===== src/rtl/bcd_pkg.sv =====
// rtl/bcd_pkg.sv - shared types and helpers for the BCD counter-bank sequencer
package bcd_pkg;

    localparam int NDIGITS = 8;

    typedef enum logic [1:0] {
        S_IDLE   = 2'd0,
        S_PRESET = 2'd1,
        S_MANUAL = 2'd2,
        S_DONE   = 2'd3
    } state_t;

    function automatic logic is_bcd(input logic [3:0] nibble);
        return nibble <= 4'd9;
    endfunction

    function automatic logic all_bcd(input logic [4*NDIGITS-1:0] val);
        logic ok;
        ok = 1'b1;
        for (int i = 0; i < NDIGITS; i++) begin
            ok = ok & is_bcd(val[4*i +: 4]);
        end
        return ok;
    endfunction

endpackage


===== src/rtl/tick_gen.sv =====
// rtl/tick_gen.sv - count-rate prescaler; holds while run is low, one-cycle tick at DIV-1
module tick_gen #(
    parameter int DIV   = 100_000_000,
    parameter int DIV_W = (DIV > 1) ? $clog2(DIV) : 1
) (
    input  logic clk,
    input  logic rst,
    input  logic run_i,
    output logic tick_o
);

    logic [DIV_W-1:0] cnt_q, cnt_d;

    assign tick_o = run_i && (cnt_q == DIV_W'(DIV - 1));

    always_comb begin
        cnt_d = cnt_q;
        if (run_i) begin
            cnt_d = tick_o ? '0 : cnt_q + 1'b1;
        end
    end

    always_ff @(posedge clk) begin
        if (rst) begin
            cnt_q <= '0;
        end else begin
            cnt_q <= cnt_d;
        end
    end

endmodule


===== src/rtl/bcd_ctrl.sv =====
// rtl/bcd_ctrl.sv - sequencer driving en/upd/load/bitSW/digitSW of the 8-digit BCD counter bank
module bcd_ctrl
    import bcd_pkg::*;
#(
    parameter int DIV   = 100_000_000,
    parameter int DIV_W = (DIV > 1) ? $clog2(DIV) : 1
) (
    input  logic        clk,
    input  logic        rst,
    input  logic        run_sw,
    input  logic        dir_sw,
    input  logic        man_load,
    input  logic [2:0]  man_idx,
    input  logic [3:0]  man_digit,
    input  logic        preset_req,
    input  logic [31:0] preset_val,
    output logic        en,
    output logic        upd,
    output logic        load,
    output logic [2:0]  bitSW,
    output logic [3:0]  digitSW,
    output logic        busy,
    output logic        done,
    output logic        err
);

    state_t      state_q, state_d;
    logic [31:0] preset_q, preset_d;
    logic        man_prev_q;
    logic        upd_q;
    logic        load_q, load_d;
    logic [2:0]  bitSW_q, bitSW_d;
    logic [3:0]  digitSW_q, digitSW_d;
    logic        busy_q, busy_d;
    logic        done_q, done_d;
    logic        err_q, err_d;
    logic        man_edge, preset_go, man_go, run;

    assign man_edge = man_load && !man_prev_q;

    // The prescaler also freezes in the cycle a sequence is accepted, so no tick overlaps a load.
    assign run = (state_q == S_IDLE) && run_sw && !(preset_go || man_go);

    tick_gen #(.DIV(DIV), .DIV_W(DIV_W)) u_tick (
        .clk    (clk),
        .rst    (rst),
        .run_i  (run),
        .tick_o (en)
    );

    always_comb begin
        state_d   = state_q;
        preset_d  = preset_q;
        load_d    = 1'b0;
        bitSW_d   = bitSW_q;
        digitSW_d = digitSW_q;
        busy_d    = 1'b0;
        done_d    = 1'b0;
        err_d     = 1'b0;
        preset_go = 1'b0;
        man_go    = 1'b0;
        case (state_q)
            S_IDLE: begin
                if (preset_req) begin
                    if (all_bcd(preset_val)) begin
                        preset_go = 1'b1;
                        preset_d  = preset_val >> 4;
                        state_d   = S_PRESET;
                        load_d    = 1'b1;
                        busy_d    = 1'b1;
                        bitSW_d   = 3'd0;
                        digitSW_d = preset_val[3:0];
                    end else begin
                        err_d = 1'b1;
                    end
                end else if (man_edge) begin
                    if (is_bcd(man_digit)) begin
                        man_go    = 1'b1;
                        state_d   = S_MANUAL;
                        load_d    = 1'b1;
                        busy_d    = 1'b1;
                        bitSW_d   = man_idx;
                        digitSW_d = man_digit;
                    end else begin
                        err_d = 1'b1;
                    end
                end
            end
            S_PRESET: begin
                if (bitSW_q == 3'(NDIGITS - 1)) begin
                    state_d = S_DONE;
                    done_d  = 1'b1;
                end else begin
                    load_d    = 1'b1;
                    busy_d    = 1'b1;
                    bitSW_d   = bitSW_q + 3'd1;
                    digitSW_d = preset_q[3:0];
                    preset_d  = preset_q >> 4;
                end
            end
            S_MANUAL: begin
                state_d = S_DONE;
                done_d  = 1'b1;
            end
            S_DONE: begin
                state_d = S_IDLE;
            end
            default: begin
                state_d = S_IDLE;
            end
        endcase
    end

    always_ff @(posedge clk) begin
        if (rst) begin
            state_q    <= S_IDLE;
            preset_q   <= '0;
            man_prev_q <= 1'b0;
            upd_q      <= 1'b0;
            load_q     <= 1'b0;
            bitSW_q    <= '0;
            digitSW_q  <= '0;
            busy_q     <= 1'b0;
            done_q     <= 1'b0;
            err_q      <= 1'b0;
        end else begin
            state_q    <= state_d;
            preset_q   <= preset_d;
            man_prev_q <= man_load;
            upd_q      <= dir_sw;
            load_q     <= load_d;
            bitSW_q    <= bitSW_d;
            digitSW_q  <= digitSW_d;
            busy_q     <= busy_d;
            done_q     <= done_d;
            err_q      <= err_d;
        end
    end

    assign upd     = upd_q;
    assign load    = load_q;
    assign bitSW   = bitSW_q;
    assign digitSW = digitSW_q;
    assign busy    = busy_q;
    assign done    = done_q;
    assign err     = err_q;

endmodule


===== config.mk =====
export PLATFORM = ihp-sg13g2
export DESIGN_NAME = bcd_ctrl
export DESIGN_NICKNAME = d
export VERILOG_FILES = /design/src/rtl/bcd_pkg.sv /design/src/rtl/tick_gen.sv /design/src/rtl/bcd_ctrl.sv
export SDC_FILE = /design/constraint.sdc
export NUM_CORES = 1
export LEC_CHECK = 0
export BUFFER_PORTS_ARGS = -buffer_cell sg13g2_buf_4
export CORE_ASPECT_RATIO = 1.4
export CORE_UTILIZATION = 50
export DETAILED_ROUTE_END_ITERATION = 8
export PLACE_DENSITY = 0.81
export SYNTH_ARGS = -nofsm -noshare
export SYNTH_HDL_FRONTEND = slang
export SYNTH_SLANG_ARGS = --single-unit

===== constraint.sdc =====
create_clock -name clk -period 1.2 [get_ports clk]
set_input_delay 0.24 -clock clk [delete_from_list [all_inputs] [get_ports clk]]
set_output_delay 0.24 -clock clk [all_outputs]
set_load 0.02 [all_outputs]

==> results.cfg, run 1 <==
[global_route]
grt_usage = 0.0891
grt_pass1_wl_um = 23700
grt_pass1_vias = 3681
gr-total-overflow = 0
grt_start_max_net_pins = 17
antenna_found_initial = 0

[cells_and_area]
nNetsFinal = 707
area_growth_pct = 41.4
final_util = 0.724
post-route-cell-area_mm2 = 0.00974
num_antenna_cells = 0
drive_above_1_share = 0.219

[critical_path]
required_ns = 0.96
worst_setup_path_start_kind = flip-flop
arrival_ns = 1.21
worstPathMaxFanout = 2
critPathLaunch = u_tick.cnt_q[0]$_SDFFE_PP0P_
ff2ff_setup_slack_ns = -0.10
cp_slowest_cell = dfrbpq_2
reg2reg_depth = 8
r2r_start = u_tick.cnt_q[0]$_SDFFE_PP0P_
worstSetupEndpoint = en
crit_chain = and3_2 > nand3_1 > nor3_2 > nand2_2 > nor2_2 > buf_8
slowest_delay_ns = 0.19
endpoint_kind = primary output
critPathKind = flip-flop to primary output
worstReg2RegEnd = u_tick.cnt_q[26]$_SDFFE_PP0P_

[die]
io_pins = 58
die_y_um = 174
taps = 0
start_util = 0.512
fp.dieArea_mm2 = 0.0233
core_area_mm2 = 0.0135
rows = 36
die_x_um = 134

[status]
violations = fanout limit, setup timing
status = finished with violations

[sta]
fmax_mhz = 690
fin_worst_skew_ns = 0.00344
tightest_slew_ns = 0.210
grt_setup_unrepaired = yes
setup_violations = 18
relSlewSlack = 0.916
drv_fanout = 1
drv_slew = 0
fin_tns_setup_ns = -1.17
final.setup.worst_slack_ns = -0.249
timing.hold.ws_ns = 0.0626
finalCritPeriodShare = 1.21
timing_hold_violations_final = 0
min_period_ns = 1.45

[yosys]
synth_largest_area_cell = dfrbpq_1
synthTopCellsByArea = dfrbpq_1, nor2_1, mux2_1
synth_area_per_cell_um2 = 16.2
ys_types = 34
synth.top_cell.area_share = 0.490
syn_area_mm2 = 0.00689
ys_seq_area_frac = 0.490
yosysWarnings = 1
synthCells = 425
synth.ff_latch_count = 69

[placed_design]
io_buffer_count = 57
placed_cell_area_mm2 = 0.00884
dp_hpwl_um = 11400
place.gp.congestion = 0.534

[drt]
wl_metal4_um = 1100
ant_nets = 0
dr.pass1.iters = 4
drcViolationCount = 0
drt_wl_total_um = 15200
metal2Wirelength_um = 8940
wl_metal3_um = 5120
vias_per_cell = 5.56
drt-initial-drc-count = 277
vias = 3755
wl_per_cell_um = 22.5
routed.top_layer = Metal5

[clocking]
cts_made_buffers = 17
cts_tree = done
htreeDepth = 4
root_buffer = buf_4
ctsHoldBuffers = 0
clk_path_buf_depth = 2
cts.sinks = 69
clock_latency_ns = 0.33
path_clk_slew_ns = 0.03

[power]
power_density_mw_per_mm2 = 640
vdd_ir_drop_max_v = 0.00713
leakagePower_nw = 298
finalPower_mw = 6.24

[job]
max-cap-violations = 0

[worst_hold_path]
hold_path_class = input pin to flip-flop
synthesized netlist by cell type:
cell type,number
a221oi_1,3
nand2_1,26
o21ai_1,16
buf_1,25
a21oi_1,22
nor2_2,2
and3_1,6
tiehi,1
and3_2,1
nor4_1,6
inv_1,6
a21o_1,2
and4_1,3
nor2_1,79
dfrbpq_1,69
nor3_1,28
nand3b_1,2
or3_2,1
a22oi_1,5
or2_1,1
xnor2_1,5
mux2_1,24
nor3_2,1
buf_8,3
xor2_1,20
and2_1,11
a21oi_2,1
nor2b_1,6
buf_2,4
nand3_1,25
nand2_2,1
or3_1,1
nand2b_1,5
nand4_1,14
routing by layer:
layer   track usage  vias up
Metal1            -     1934
Metal2        0.256     1647
Metal3        0.110      172
Metal4      0.00661        2
Metal5            0        -
how the worst min path moves through the flow:
stage / depth (start not counted) / slack, ns / to / startpoint
2_1_floorplan: 2 / 0.27 / preset_q[24]$_SDFFE_PP0P_ / preset_q[24]$_SDFFE_PP0P_
3_3_place_gp: 2 / 0.28 / preset_q[27]$_SDFFE_PP0P_ / preset_q[27]$_SDFFE_PP0P_
3_5_place_dp: 2 / 0.30 / preset_q[26]$_SDFFE_PP0P_ / preset_q[26]$_SDFFE_PP0P_
4_1_cts: 2 / 0.05 / upd$_SDFF_PP0_ / dir_sw
5_1_grt: 2 / 0.03 / upd$_SDFF_PP0_ / dir_sw
6_report: 2 / 0.06 / upd$_SDFF_PP0_ / dir_sw
final cells by class:
cell class / count / area [um2]
clock buffers: 21 / 421
clock inverters: 11 / 59.9
multi-input cells: 317 / 3350
flip-flops and latches: 69 / 3400
fillers: 612 / 3710
inverters: 6 / 32.7
tie cells: 69 / 501
repair buffers: 182 / 1980
registers in the layout, indices dropped and copies added (netlist names):
signal / count
upd: 1
u_tick.cnt_q: 27
preset_q: 28
state_q: 2
busy: 1
bitSW: 3
done: 1
err: 1
digitSW: 4
man_prev_q: 1
worst max-delay path, delay by kind of cell (launching register included):
family	cells	cell delay, ns
buffers and inverters	1	0.10
AND/OR/NAND/NOR	5	0.59
flip-flops	1	0.19
layout by cell type, fill, tap and decap left out, drive strengths merged, types with 3 or more instances in the layout:
master  Yosys  final
a21oi      23     23
a221oi      3      3
a22oi       5      5
and2       11     11
and3        7      7
and4        3      3
buf        32    203
dfrbpq     69     69
inv         6     17
mux2       24     24
nand2      27     27
nand2b      5      5
nand3      25     25
nand4      14     14
nor2       81     81
nor2b       6      6
nor3       29     29
nor4        6      6
o21ai      16     16
tiehi       1     69
xnor2       5      5
xor2       20     20
what timing repair did:
action / in CTS / in global routing
hold endpoints to repair: 0 / 0
pin swaps: 13 / 31
setup buffers: 15 / 20
endpoints found under the setup margin: 25 / 53
gates resized for setup: 16 / 35
cells by family (layout without fill, tap and decap cells):
group / after synthesis / in the layout / share of synthesized area
and+or+nand+nor: 219 / 219 / 0.276
DFF: 69 / 69 / 0.490
AOI/OAI and AO/OA: 49 / 49 / 0.0700
buffers and inverters: 38 / 220 / 0.0466
xor gates and xnor gates: 25 / 25 / 0.0526
muxes: 24 / 24 / 0.0632
other: 1 / 69 / 0.00105
per-stage QoR:
step,setup WS (ns),instances
floorplan,-0.0548,493
global placement,-0.219,622
detailed placement,-0.290,622
CTS,-0.228,664
global route,-0.338,675
finish,-0.249,675
report_power, final:
part | internal, mW | total [mW] | switching (mW)
Sequential | 3.40 | 3.48 | 0.0795
Combinational | 0.518 | 1.02 | 0.505
Clock | 1.07 | 1.74 | 0.668
Note: power is estimated with default switching activity, not from simulation.
==> run 2, diff against run 1 <==
SETUP_SLACK_MARGIN = 0.2   (was default)
==> run 2 against run 1 <==
Effect of this change: largest power group unchanged; combinational power grew 29%; global-route usage grew 0.78 points; the run still ends with fanout limit, setup timing unresolved; cell count grew 4.9%; final area grew 9.3%; sequential share of layout area shrank 3.0 points; via count grew 5.3%; total power grew 5.3%; hold slack lost 0.016 ns; routed wire length grew 11%; non-clock buffer count grew 33; worst setup slack lost 0.11 ns; fmax shrank 6.9%.
==> results.cfg, run 2 (synthesis results as in run 1) <==
[status]
status = finished with violations
violations = fanout limit, setup timing

[sta]
drv_slew = 0
setup_violations = 20
timing.hold.ws_ns = 0.0469
grt_setup_unrepaired = yes
finalCritPeriodShare = 1.30
min_period_ns = 1.56
tightest_slew_ns = 0.261
relSlewSlack = 0.896
final.setup.worst_slack_ns = -0.356
fmax_mhz = 643
drv_fanout = 1
fin_tns_setup_ns = -5.67
timing_hold_violations_final = 0
fin_worst_skew_ns = 0.00848

[clocking]
root_buffer = buf_4
path_clk_slew_ns = 0.03
clock_latency_ns = 0.34
cts.sinks = 69
cts_made_buffers = 17
cts_tree = done
clk_path_buf_depth = 2
htreeDepth = 4

[critical_path]
required_ns = 1.41
critPathKind = flip-flop to flip-flop
worstPathMaxFanout = 3
endpoint_kind = flip-flop
worst_setup_path_start_kind = flip-flop
r2r_start = u_tick.cnt_q[0]$_SDFFE_PP0P_
worstReg2RegEnd = u_tick.cnt_q[21]$_SDFFE_PP0P_
ff2ff_setup_slack_ns = -0.36
arrival_ns = 1.77
reg2reg_depth = 11

[cells_and_area]
layout_common_cells = buf_1, tiehi, buf_4
top_register = preset_q
num_antenna_cells = 0
drive_above_1_share = 0.338
final_util = 0.792
area_growth_pct = 54.5
post-route-cell-area_mm2 = 0.0107
largest_reg_flops = 28
nNetsFinal = 740
fin_cells = 708
fillers = 497
layout_commonest_cell = buf_1

[drt]
drt_wl_total_um = 16800
vias = 3954
drt-initial-drc-count = 250
metal2Wirelength_um = 9960
ant_nets = 0
wl_metal4_um = 1410
wl_per_cell_um = 23.8
vias_per_cell = 5.58
wl_metal3_um = 5480
drcViolationCount = 0
dr.pass1.iters = 4

[global_route]
grt_start_max_net_pins = 17
grt_pass1_vias = 3900
gr-total-overflow = 0
antenna_found_initial = 0
grt_usage = 0.0969
grt_pass1_wl_um = 25300

[worst_hold_path]
hold_path_startpoint = rst
whs_endpoint = u_tick.cnt_q[23]$_SDFFE_PP0P_
hold_path_class = input pin to flip-flop
hold_depth = 2

[power]
leakagePower_nw = 274
power_density_mw_per_mm2 = 617
vdd_ir_drop_max_v = 0.00786
finalPower_mw = 6.57

[placed_design]
place.gp.congestion = 0.525
dp.cells = 632
io_buffer_count = 57
dp_hpwl_um = 11300
post-place-ws_ns = -0.223
placed_cell_area_mm2 = 0.00902

[die]
rows = 36
die_y_um = 174
start_util = 0.512
fp.dieArea_mm2 = 0.0233
die_x_um = 134
io_pins = 58
taps = 0
core_area_mm2 = 0.0135

[job]
max-cap-violations = 0
[run 2: cell count changes in the layout (fill, tap and decap cells not counted), moves of 5 or more]
| cell | previous run | this run |
|---|---|---|
| buf_1 | 96 | 107 |
| buf_2 | 15 | 20 |
| buf_8 | 26 | 43 |
| nand2_1 | 24 | 14 |
| nand2_2 | 3 | 13 |
| nor2_1 | 76 | 36 |
| nor2_2 | 5 | 45 |
| nor3_1 | 18 | 3 |
| nor3_2 | 11 | 26 |
[run 2: area by class of cell]
class	instances	area [um2]	share of cell area
repair buffers	215	2600	0.244
tie cells	69	501	0.0470
clock inverters	11	59.9	0.00562
flip-flops and latches	69	3390	0.319
multi-input cells	317	3640	0.342
inverters	6	32.7	0.00307
clock buffers	21	421	0.0395
[run 2: worst max-delay path, cell delays in order, from the launching register on]
cell	delay (ns)
dfrbpq_2	0.18
and3_2	0.15
nand3_1	0.08
buf_4	0.10
nor3_2	0.11
buf_1	0.11
buf_2	0.09
buf_8	0.08
buf_16	0.07
nand4_1	0.18
or3_1	0.22
a21oi_2	0.07
[run 2: worst max path at each step]
stage | from | to
4_1_cts | u_tick.cnt_q[13]$_SDFFE_PP0P_ | u_tick.cnt_q[23]$_SDFFE_PP0P_
3_3_place_gp | man_digit[2] | u_tick.cnt_q[16]$_SDFFE_PP0P_
5_1_grt | u_tick.cnt_q[2]$_SDFFE_PP0P_ | u_tick.cnt_q[21]$_SDFFE_PP0P_
2_1_floorplan | u_tick.cnt_q[2]$_SDFFE_PP0P_ | u_tick.cnt_q[21]$_SDFFE_PP0P_
6_report | u_tick.cnt_q[0]$_SDFFE_PP0P_ | u_tick.cnt_q[21]$_SDFFE_PP0P_
3_5_place_dp | preset_val[10] | preset_q[7]$_SDFFE_PP0P_
[run 2: repair_timing]
item,4_1_cts,5_1_grt
setup endpoints to repair,64,63
gates resized for setup,100,39
pin swaps,55,32
hold buffers,0,0
setup buffers,24,20
[run 2: per-layer routing]
layer / up-vias / track usage / share of wire
Metal1: 2001 / - / -
Metal2: 1771 / 0.272 / 0.59
Metal3: 180 / 0.120 / 0.33
Metal4: 2 / 0.0124 / 0.083
Metal5: - / 0 / 0.000059
[run 2: power by group]
group | switching, mW | internal (mW)
logic | 0.612 | 0.706
clock network | 0.677 | 1.07
registers | 0.103 | 3.40
==> run 3, diff against run 2 <==
SYNTH_HIERARCHICAL = 1   (was default)
==> run 3 against run 2 <==
Effect of this change: the flow still finishes with violations (fanout limit, setup timing); clock power about the same; die area rose by 0.30%; final area rose by 0.51%; clock-buffer cell count unchanged; worst setup slack worse by 0.21 ns; hold slack better by 0.0099 ns; global-route usage increased by 0.65 points; synthesized cell count increased by 3.3%; critical path type is now input pin to flip-flop; largest power group unchanged.
==> results.cfg, run 3 <==
[cells_and_area]
area_growth_pct = 54.7
drive_above_1_share = 0.245
layout_commonest_cell = buf_1
fin_cells = 742
num_antenna_cells = 0
layout_common_cells = buf_1, tiehi, dfrbpq_1
post-route-cell-area_mm2 = 0.0107
fillers = 503
largest_reg_flops = 28
top_register = preset_q
nNetsFinal = 774

[yosys]
syn_area_mm2 = 0.00692
ys_seq_area_frac = 0.488
synthFlopType = dfrbpq_1
synth_largest_area_cell = dfrbpq_1
synth.cells.most_frequent = dfrbpq_1, nor2_1, o21ai_1
yosysMostFrequentCell = dfrbpq_1
synth.top_cell.area_share = 0.488
ys_types = 29
synth.ff_latch_count = 69
synth_area_per_cell_um2 = 15.8
yosysWarnings = 4
synthTopCellsByArea = dfrbpq_1, nor2_1, o21ai_1
synthCells = 439

[clocking]
cts_made_buffers = 17
clock_latency_ns = 0.34
path_clk_slew_ns = 0.03
root_buffer = buf_4
clk_path_buf_depth = 2
htreeDepth = 4
cts_tree = done
cts.sinks = 69

[die]
start_util = 0.514
core_area_mm2 = 0.0135
die_x_um = 134
die_y_um = 174
io_pins = 58
taps = 0
rows = 36
fp.dieArea_mm2 = 0.0234

[sta]
drv_fanout = 1
relSlewSlack = 0.907
timing_hold_violations_final = 0
tightest_slew_ns = 0.234
final.setup.worst_slack_ns = -0.570
fmax_mhz = 565
timing.hold.ws_ns = 0.0568
grt_setup_unrepaired = yes
drv_slew = 0
finalCritPeriodShare = 1.48
min_period_ns = 1.77
fin_worst_skew_ns = 0.00756
setup_violations = 62

[drt]
vias = 4475
wl_per_cell_um = 25.2
ant_nets = 0
drt_wl_total_um = 18700
drcViolationCount = 0
dr.pass1.iters = 5
drt-initial-drc-count = 344
vias_per_cell = 6.03

[critical_path]
arrival_ns = 1.95
reg2reg_depth = 16
worstPathMaxFanout = 4
r2r_start = man_prev_q$_SDFF_PP0_
critPathKind = input pin to flip-flop
worst_setup_path_start_kind = input pin
required_ns = 1.38
endpoint_kind = flip-flop
ff2ff_setup_slack_ns = -0.56
worstReg2RegEnd = u_tick/cnt_q[21]$_SDFFE_PP0P_

[power]
vdd_ir_drop_max_v = 0.00744
power_density_mw_per_mm2 = 567
leakagePower_nw = 270

[status]
violations = fanout limit, setup timing
status = finished with violations

[worst_hold_path]
hold_path_startpoint = man_load
hold_depth = 2
whs_endpoint = man_prev_q$_SDFF_PP0_
hold_path_class = input pin to flip-flop

[global_route]
grt_pass1_vias = 4150
grt_pass1_wl_um = 27300
antenna_found_initial = 0
grt_start_max_net_pins = 17
grt_usage = 0.103
gr-total-overflow = 0

[job]
max-cap-violations = 0

[placed_design]
io_buffer_count = 57
placed_cell_area_mm2 = 0.00927
dp.cells = 670
dp_hpwl_um = 12000
place.gp.congestion = 0.554
post-place-ws_ns = -0.630
run 3: cell count changes after synthesis, moves of 7 or more:
cell      change
a221oi_1     +17
inv_1        +22
mux2_1       -12
nand2_1      +11
nand4_1       +7
nor2_1       -25
nor3_1        -8
o21ai_1      +27
run 3: cell families after synthesis:
kind of cell	after synthesis	synth area share
buf+inv	57	0.0582
compound gates	89	0.133
mux	12	0.0315
simple gates	184	0.232
flops	69	0.488
xor+xnor	26	0.0545
other cells	2	0.00210
run 3: final cells by class:
cell class | count | area, um2 | area share
Tie cell | 69 | 501 | 0.0468
Clock buffer | 21 | 421 | 0.0393
Clock inverter | 11 | 59.9 | 0.00559
Inverter | 30 | 174 | 0.0163
Sequential cell | 69 | 3390 | 0.317
Timing Repair Buffer | 231 | 2840 | 0.265
Multi-Input combinational cell | 311 | 3320 | 0.310
run 3: report_power, final:
part / switching, mW / total (mW) / internal (mW)
logic: 0.465 / 0.978 / 0.513
clock network: 0.714 / 1.78 / 1.07
registers: 0.0404 / 3.31 / 3.27
total: 1.22 / 6.07 / 4.85
run 3: repair_timing:
action                     CTS  global route
pin swaps                   37            30
resized for setup           43            43
setup endpoints to repair   68            70
hold buffers                 0             0
setup buffers               32             8
run 3: per-layer routing:
metal	wire length (um)	up-vias	track usage
Metal1	-	2115	-
Metal2	10500	2048	0.305
Metal3	6100	304	0.125
Metal5	36	-	0
Metal4	2040	8	0.00370
run 3: stage by stage:
| stage | total power [mW] | setup TNS, ns | utilization |
|---|---|---|---|
| after CTS | 5.89 | -19.71 | 0.765 |
| after global placement | 4.01 | -20.48 | 0.689 |
| after detailed placement | 4.04 | -22.70 | 0.689 |
| after global routing | 6.26 | -31.55 | 0.796 |
| final | 6.07 | -27.05 | 0.796 |
| after floorplan | 3.71 | -5.50 | - |
run 3: how the worst max path moves through the flow:
stage	from	end	slack, ns
after floorplan	preset_val[29]	u_tick/cnt_q[19]$_SDFFE_PP0P_	-0.36
after global placement	preset_val[10]	u_tick/cnt_q[24]$_SDFFE_PP0P_	-0.55
after detailed placement	preset_val[10]	u_tick/cnt_q[24]$_SDFFE_PP0P_	-0.63
after CTS	man_prev_q$_SDFF_PP0_	en	-0.50
after global routing	man_prev_q$_SDFF_PP0_	u_tick/cnt_q[21]$_SDFFE_PP0P_	-0.67
final	preset_val[9]	preset_q[1]$_SDFFE_PP0P_	-0.57
run 3: critical path: stages:
cell	delay (ns)
buf_16	0.06
o21ai_1	0.14
buf_1	0.10
buf_1	0.06
buf_1	0.06
buf_1	0.06
buf_2	0.07
buf_2	0.07
buf_2	0.07
buf_2	0.07
buf_1	0.06
nand4_1	0.12
buf_2	0.12
o21ai_1	0.11
nand2_1	0.11
buf_8	0.11
buf_8	0.08
buf_8	0.07
a221oi_1	0.17
